$ cat config.mk
export PLATFORM = ihp-sg13g2
export DESIGN_NAME = calc_ctrl
export DESIGN_NICKNAME = d
export VERILOG_FILES = /design/src/rtl/calc_ctrl.sv
export SDC_FILE = /design/constraint.sdc
export NUM_CORES = 1
export LEC_CHECK = 0
export BUFFER_PORTS_ARGS = -buffer_cell sg13g2_buf_2
export CAP_MARGIN = 20
export CORE_MARGIN = 35
export CORE_UTILIZATION = 60
export DETAILED_ROUTE_END_ITERATION = 8
export HOLD_SLACK_MARGIN = 0.15
export MAX_ROUTING_LAYER = Metal4
export PLACE_DENSITY = 0.82
export SLEW_MARGIN = 20
export SYNTH_ARGS = -nofsm -noshare
export SYNTH_HDL_FRONTEND = slang
export SYNTH_SLANG_ARGS = --single-unit
$ cat constraint.sdc
create_clock -name clock_i -period 3.25 [get_ports clock_i]
set_input_delay 0.4875 -clock clock_i [delete_from_list [all_inputs] [get_ports clock_i]]
set_output_delay 0.4875 -clock clock_i [all_outputs]
set_load 0.005 [all_outputs]
$ cat src/rtl/calc_ctrl.sv
// rtl/calc_ctrl.sv - keypad calculator controller sequencing operand entry and an external ALU
//
// Ports:
//   clock_i        system clock, all state on rising edge
//   reset_i        synchronous active-high reset
//   cmd_i          keypad command: 0-9 digit, A add, B sub, C mul, D clear-entry, E equals, F clear-all
//   cmd_valid_i    command present; accepted when cmd_valid_i && cmd_ready_o
//   cmd_ready_o    low only while an ALU operation is in flight
//   alu_start_o    one-cycle ALU launch pulse
//   alu_op_o       00 add, 01 sub, 10 mul
//   alu_a_o        operand A (held until alu_done_i)
//   alu_b_o        operand B (held until alu_done_i)
//   alu_done_i     one-cycle result-valid pulse
//   alu_result_i   ALU result, valid with alu_done_i
//   alu_ovf_i      result out of display range, valid with alu_done_i
//   digits_o       value to display
//   status_o       00 ENTRY, 01 BUSY, 10 RESULT, 11 ERROR
//
// Optional feature: define CALC_CHAIN_EN so that an operator typed after B
// digits evaluates the pending operation and continues with the new operator.
module calc_ctrl (
  input  logic        clock_i,
  input  logic        reset_i,
  input  logic [3:0]  cmd_i,
  input  logic        cmd_valid_i,
  output logic        cmd_ready_o,
  output logic        alu_start_o,
  output logic [1:0]  alu_op_o,
  output logic [26:0] alu_a_o,
  output logic [26:0] alu_b_o,
  input  logic        alu_done_i,
  input  logic [26:0] alu_result_i,
  input  logic        alu_ovf_i,
  output logic [26:0] digits_o,
  output logic [1:0]  status_o
);

  typedef enum logic [2:0] {
    S_ENTER_A,
    S_ENTER_B,
    S_BUSY,
    S_RESULT,
    S_ERROR
  } state_t;

  // An entry at or above this value already has eight digits.
  localparam logic [26:0] ENTRY_LIMIT = 27'd10000000;

  state_t      state_q;
  logic [26:0] entry_q;
  logic [26:0] a_q;
  logic [26:0] digits_q;
  logic [1:0]  op_q;
  logic        b_has_q;
  logic        alu_start_q;
  logic [1:0]  alu_op_q;
  logic [26:0] alu_a_q;
  logic [26:0] alu_b_q;
  logic [5:0]  wd_q;
`ifdef CALC_CHAIN_EN
  logic        chain_q;
  logic [1:0]  next_op_q;
`endif

  logic        accept;
  logic        is_digit;
  logic        is_op;
  logic        is_ce;
  logic        is_eq;
  logic        is_ca;
  logic        entry_room;
  logic [26:0] entry_d;
  logic [26:0] digit_val;
  logic [1:0]  cmd_op;

  assign accept     = cmd_valid_i && cmd_ready_o;
  assign is_digit   = (cmd_i <= 4'd9);
  assign is_op      = (cmd_i == 4'hA) || (cmd_i == 4'hB) || (cmd_i == 4'hC);
  assign is_ce      = (cmd_i == 4'hD);
  assign is_eq      = (cmd_i == 4'hE);
  assign is_ca      = (cmd_i == 4'hF);
  assign entry_room = (entry_q < ENTRY_LIMIT);
  assign digit_val  = {23'd0, cmd_i};
  assign entry_d    = entry_q * 27'd10 + digit_val;
  // A->00, B->01, C->10 falls straight out of bits 2 and 0.
  assign cmd_op     = {cmd_i[2], cmd_i[0]};

  always_ff @(posedge clock_i) begin
    if (reset_i) begin
      state_q     <= S_ENTER_A;
      entry_q     <= '0;
      a_q         <= '0;
      digits_q    <= '0;
      op_q        <= '0;
      b_has_q     <= 1'b0;
      alu_start_q <= 1'b0;
      alu_op_q    <= '0;
      alu_a_q     <= '0;
      alu_b_q     <= '0;
      wd_q        <= '0;
`ifdef CALC_CHAIN_EN
      chain_q     <= 1'b0;
      next_op_q   <= '0;
`endif
    end else begin
      alu_start_q <= 1'b0;
      case (state_q)
        S_ENTER_A, S_ENTER_B: begin
          if (accept) begin
            if (is_digit) begin
              if (entry_room) begin
                entry_q  <= entry_d;
                digits_q <= entry_d;
                if (state_q == S_ENTER_B) b_has_q <= 1'b1;
              end
            end else if (is_op) begin
              if (state_q == S_ENTER_A) begin
                a_q     <= digits_q;
                op_q    <= cmd_op;
                entry_q <= '0;
                b_has_q <= 1'b0;
                state_q <= S_ENTER_B;
              end else if (!b_has_q) begin
                op_q <= cmd_op;
              end
`ifdef CALC_CHAIN_EN
              else begin
                alu_start_q <= 1'b1;
                alu_a_q     <= a_q;
                alu_b_q     <= entry_q;
                alu_op_q    <= op_q;
                wd_q        <= '0;
                chain_q     <= 1'b1;
                next_op_q   <= cmd_op;
                state_q     <= S_BUSY;
              end
`endif
            end else if (is_ce) begin
              entry_q  <= '0;
              digits_q <= '0;
            end else if (is_eq) begin
              if (state_q == S_ENTER_B && b_has_q) begin
                alu_start_q <= 1'b1;
                alu_a_q     <= a_q;
                alu_b_q     <= entry_q;
                alu_op_q    <= op_q;
                wd_q        <= '0;
`ifdef CALC_CHAIN_EN
                chain_q     <= 1'b0;
`endif
                state_q     <= S_BUSY;
              end
            end else begin
              a_q      <= '0;
              entry_q  <= '0;
              op_q     <= '0;
              digits_q <= '0;
              b_has_q  <= 1'b0;
              state_q  <= S_ENTER_A;
            end
          end
        end

        S_BUSY: begin
          wd_q <= wd_q + 6'd1;
          // The done pulse is only meaningful once the launch cycle is over.
          if (!alu_start_q && alu_done_i) begin
            if (alu_ovf_i) begin
              digits_q <= '0;
              state_q  <= S_ERROR;
            end
`ifdef CALC_CHAIN_EN
            else if (chain_q) begin
              a_q      <= alu_result_i;
              digits_q <= alu_result_i;
              entry_q  <= '0;
              b_has_q  <= 1'b0;
              op_q     <= next_op_q;
              chain_q  <= 1'b0;
              state_q  <= S_ENTER_B;
            end
`endif
            else begin
              digits_q <= alu_result_i;
              state_q  <= S_RESULT;
            end
          end else if (wd_q == 6'd63) begin
            digits_q <= '0;
            state_q  <= S_ERROR;
          end
        end

        S_RESULT: begin
          if (accept) begin
            if (is_digit) begin
              entry_q  <= digit_val;
              digits_q <= digit_val;
              state_q  <= S_ENTER_A;
            end else if (is_op) begin
              a_q     <= digits_q;
              op_q    <= cmd_op;
              entry_q <= '0;
              b_has_q <= 1'b0;
              state_q <= S_ENTER_B;
            end else if (is_ce) begin
              entry_q  <= '0;
              digits_q <= '0;
              state_q  <= S_ENTER_A;
            end else if (is_ca) begin
              a_q      <= '0;
              entry_q  <= '0;
              op_q     <= '0;
              digits_q <= '0;
              b_has_q  <= 1'b0;
              state_q  <= S_ENTER_A;
            end
          end
        end

        S_ERROR: begin
          if (accept && is_ca) begin
            a_q      <= '0;
            entry_q  <= '0;
            op_q     <= '0;
            digits_q <= '0;
            b_has_q  <= 1'b0;
            state_q  <= S_ENTER_A;
          end
        end

        default: state_q <= S_ENTER_A;
      endcase
    end
  end

  always_comb begin
    status_o    = 2'b00;
    cmd_ready_o = 1'b1;
    case (state_q)
      S_BUSY: begin
        status_o    = 2'b01;
        cmd_ready_o = 1'b0;
      end
      S_RESULT: status_o = 2'b10;
      S_ERROR:  status_o = 2'b11;
      default:  status_o = 2'b00;
    endcase
  end

  assign alu_start_o = alu_start_q;
  assign alu_op_o    = alu_op_q;
  assign alu_a_o     = alu_a_q;
  assign alu_b_o     = alu_b_q;
  assign digits_o    = digits_q;

endmodule
; Yosys cells after proc, flatten, opt, wreduce, memory -nomap -nowiden
; Index checks and enable logic that the tools add are counted.
[classes]
reduce_logical = 21
muxes = 90
eq_ne = 39
addsub = 2
mul = 1
magnitude_cmp = 2
bitwise = 6
[ops]
columns = operator, count
row1 = $mux W27, 31
row2 = $pmux W27 S3, 2
row3 = $pmux W27 S4, 1
row4 = $mux W3, 16
row5 = $mux W6, 6
row6 = $ne A3 B3 Y1 const B, 10
row7 = $ne A4 B4 Y1 const B, 7
row8 = $add A27 B4 Y27, 1
row9 = $lt A27 B24 Y1 const B, 1
row10 = $mul A27 B3 Y26 const B, 1
row11 = $mux W2, 13
row12 = $eq A4 B4 Y1 const B, 6
row13 = $reduce_and A11 Y1, 2
row14 = $ne A2 B2 Y1 const B, 9
row15 = $mux W1, 16
row16 = $reduce_and A7 Y1, 2
row17 = $pmux W2 S3, 2
row18 = $pmux W3 S4, 1
row19 = $pmux W6 S2, 1
row20 = $reduce_and A12 Y1, 1
row21 = $ne A5 B5 Y1 const B, 2
row22 = $reduce_and A10 Y1, 1
row23 = $reduce_and A9 Y1, 1
row24 = $reduce_and A8 Y1, 1
row25 = 17 further kinds, 27
[word_totals]
ff_bits = 150
output_inout_bits = 87

; Longest topological paths before layout
[logic_depth]
ltp_word = 9
depth_mapped = 18
ltp_nobuf = 12

; Worst setup path before layout
; No wires, ideal clock.
[synth_path]
kind = input -> register
start = input port cmd_i[2]
end = register digits_q[26] (netlist: digits_o[26])
path_stages = 14
arrival_time_ns = 2.347
path_slack_ns = 0.777
path_cell_list = buf_2 -> a21o_1 -> nand3_1 -> nand3_1 -> and4_2 -> nand4_1 -> nor4_2 -> nand2_2 -> or4_1 -> buf_4 -> or4_1 -> a22oi_1 -> a21o_1 -> nand3_1
[synth_between]
elab_chain_len = 6
[synth_rtl]
columns = item, line
row1 = start: declaration, 24  ; input logic [3:0] cmd_i,
row2 = "parallel branches: the longest is 6 deep, another holds $add A27 B4 Y27", -
row3 = end signal: assignment, 113  ; digits_q <= entry_d;
row4 = end signal: assignment, 184  ; digits_q <= alu_result_i;
row5 = end signal: assignment, 197  ; digits_q <= digit_val;
row6 = end: declaration, 52  ; logic [26:0] digits_q;
; Parallel ways; which one is timed is not known. The select of a mux whose other input is x is not followed.
; A chain may end at the register's enable or synchronous reset.

; Final worst setup path
[layout_path]
start = register entry_q[5]
end = register digits_q[24] (netlist: digits_o[24])
[layout_between]
elab_chain_len = 6
[layout_rtl]
columns = item, line
row1 = start: declaration, 50  ; logic [26:0] entry_q;
row2 = start signal: assignment, 112  ; entry_q <= entry_d;
row3 = start signal: assignment, 196  ; entry_q <= digit_val;
row4 = $mul A27 B3 Y26, 84  ; assign entry_d = entry_q * 27'd10 + digit_val;
row5 = $add A27 B4 Y27, 84
row6 = $mux W27, 111  ; if (entry_room) begin
row7 = $mux W27, 110  ; if (is_digit) begin
row8 = $mux W27, 109  ; if (accept) begin
row9 = $pmux W27 S4, 107  ; case (state_q)
; Several ways; a longest one is shown, not always the timed one. The select of a mux whose other input is x is not followed.

==> out/results.ini <==
[sta]
final.setup_skew_ns=0.009707
grt_setup_unrepaired=false
maxClockFrequency_mhz=345.9
setup_viol=0
hold_violations=0
timing.max_slew.rel_slack_pct=81.56
totalNegativeSetupSlack_ns=0
finalCritPeriodShare_pct=88.97
worst_pin_slew_ns=0.4625
max_slew_violations=0
min_period_ns=2.891
drv_fanout=1

[layout]
antennaDiodeCount=0
area_growth_syn_to_layout_pct=18.18
finalNetCount=1748
drive_above_1_share_pct=10.99

[yosys]
netlist_instances=1377
post-synth-top-area-fraction_pct=38.74
synth_top_cells_by_area=dfrbpq_1 39%, a21oi_1 8.5%, nand2_1 8.5%, nor2_1 4.1%, xnor2_1 3.6%
synthDominantAreaCellType=dfrbpq_1
synth_top_flop_cell=dfrbpq_1
synthesis_warnings=1
distinct_cell_type_count_of_the_synthesized_netlist=39
post_synth.cell_area_avg_sq_um=13.78
synth.ff_latch_count=150
synth_common_cells=222 x nand2_1, 178 x a21oi_1, 150 x dfrbpq_1
synth.most_common_cell=nand2_1
synth-seq-area-share_pct=38.74
synth.cell_area_sq_um=18970

[cts]
post_cts.resized_instances=0
insertion_delay_ns=0.37
cts_setup_buffers=0
cts-root-buf=buf_8
clock_tree_from_tritoncts=built
htree_levels=5
postCtsHoldBufs=0
clkSlewWorstSetupHoldPaths_ns=0.03
cts-root-to-sink-buffers=3
cts.sink_count=150
cts_buf_count=49

[floorplanning]
n_tap_cell=0
rows=46
die_h_microns=247.8
ios=123
core_area_sq_um=30880
fp.dieW_microns=247.8
die_area_sq_um=61410
start_util_pct=61.43

[route]
drt_pre_antenna_iters=4
detail_route.drc_violations=0
detail_route.wl_per_cell_microns=25.58
vias=10754
drt_wl_total_mm=44.00
drt_first_iter_violations=704
detail_route.vias_per_cell=6.252
drtAntennaViolNets=0

[min_path]
min_delay_startpoint=alu_a_o[7]
whs_path_depth=2
hold_end=alu_a_o[7]
min_path_type=reg2reg

[setup_path]
path_buf_inv=2
worst_ep_arrival_time_ns=3.12
critical_path_cell_sequence=buf_1 -> buf_1 -> o21ai_1 -> a21oi_2 -> nor4_2 -> nand3_1 -> a21o_2 -> a221oi_1 -> xor2_1 -> nand4_1 -> nor4_1 -> xor2_1 -> a221oi_1 -> nor3_1
timing.critical_path.to_type=register
cp_slowest_cell=nand3_1
critical_path_class=reg2reg
biggest_cell_delay_along_the_critical_path_ns=0.29
r2r_slack_ns=0.36
cp.required_ns=3.48
end_of_the_worst_register_to_register_path=digits_o[24]
crit-reg2reg-launch=entry_q[5]
ff2ff_path_depth=14
critPathMaxFanout=8
cp-start-kind=register
critical_path.top_delay_family=simple AND/OR/NAND/NOR gates

[global_routing]
globalRoute.totalOverflow=0
grt_antenna_before_repair=0
grt_first_pass_wirelength_mm=68.90
via_count_of_the_first_global_routing_pass=10352
global_route.usage.metal2_pct=24.25
metal4_track_utilization_from_global_routing_pct=0.5966
grtUsageTotal_pct=12.79
top_usage_layer=Metal2
grt_max_degree=17
use_metal3_pct=13.38

[power_and_ir_drop]
total_power_w=0.005809
cellLeakagePower_nw=650.5
powerDensity_nw_per_um2=259.1
ir_worst_vdd_v=0.005839

[place]
gpl.final_weighted_congestion=0.6585
placement.io_buffers=122
post-dp-hpwl_mm=34.56

[status]
failed_checks=max-fanout violations
run_status=finished with violations

[run]
max-cap-violations=0

## layer usage
| metal | wire length [microns] | vias to the layer above |
|---|---|---|
| Metal2 | 23340 | 4925 |
| Metal5 | 0 | - |
| Metal3 | 17740 | 459 |
| Metal4 | 2925 | 0 |
| Metal1 | - | 5370 |
## worst max path at each step
stage / depth (start not counted) / to / start / slack, ns
detailed placement: 14 / digits_o[24] / cmd_i[2] / 0.37
global route: 14 / digits_o[24] / entry_q[5] / 0.14
finish: 14 / digits_o[24] / entry_q[5] / 0.36
CTS: 14 / digits_o[26] / entry_q[5] / 0.43
floorplan: 14 / digits_o[26] / cmd_i[2] / 0.78
global placement: 14 / digits_o[25] / cmd_i[2] / 0.47
## state kept, by name, summed over array words and instances (netlist names), 3 cells and up
signal	cells
entry_q	27
digits_o	27
alu_a_o	27
wd_q	6
state_q	3
a_q	27
alu_b_o	27
## layout by cell type, fill, tap and decap left out, types with 25 or more instances in the layout
cell      synthesis  routed
nand2b_1         38      38
dfrbpq_1        150     150
o21ai_1          69      69
nor2b_1          39      39
nand2_1         222     222
buf_1            90     145
inv_1            31      41
nand3_1          62      62
tiehi             1     150
nor2_1          107     107
nor3_1           56      56
buf_2            25     126
a21oi_1         178     178
xnor2_1          47      47
a221oi_1         31      31
a22oi_1          31      31
xor2_1           25      25
or2_1            25      25
buf_8            12      33
## cells by family after synthesis
group                     share of synthesized area [%]
AOI/OAI and AO/OA                                 17.46
DFF                                               38.74
buffers and inverters                             8.198
muxes                                            0.4783
other                                           0.03826
xor gates and xnor gates                          5.510
and+or+nand+nor                                   29.58
## metrics by stage
stage               instances  hold slack, ns  setup WS (ns)  instance area (sq um)  util, %
finish                   1720          0.2921         0.3586                  22420    72.60
global route             1720          0.2877         0.1350                  22420    72.60
CTS                      1720          0.2888         0.4272                  22420    72.60
detailed placement       1661          0.2836         0.3694                  20860    67.55
global placement         1661          0.2811         0.4715                  20860    67.55
floorplan                1526          0.2731         0.7773                  20050        -
## cell type report
| class | count | area [sq um] |
|---|---|---|
| Clock inverter | 10 | 54.43 |
| Sequential cell | 150 | 7348 |
| Tie cell | 150 | 1089 |
| Timing Repair Buffer | 271 | 2195 |
| Fill cell | 1457 | 8462 |
| Multi-Input combinational cell | 1059 | 10060 |
| Clock buffer | 49 | 1504 |
| Inverter | 31 | 168.7 |
## worst reg2reg max path: stages (launching register included)
cell and delay [ns]:
dfrbpq_1 0.21, buf_1 0.13, buf_1 0.16, o21ai_1 0.15
a21oi_2 0.12, nor4_2 0.20, nand3_1 0.29, a21o_2 0.22
a221oi_1 0.19, xor2_1 0.25, nand4_1 0.21, nor4_1 0.21
xor2_1 0.18, a221oi_1 0.10, nor3_1 0.12
## report_power, final
group          switching (W)  internal [W]
sequential         0.0000800       0.00267
combinational       0.000577      0.000345
clock               0.000670       0.00147
total                0.00133       0.00448
Power figures use the tool's default switching activity.
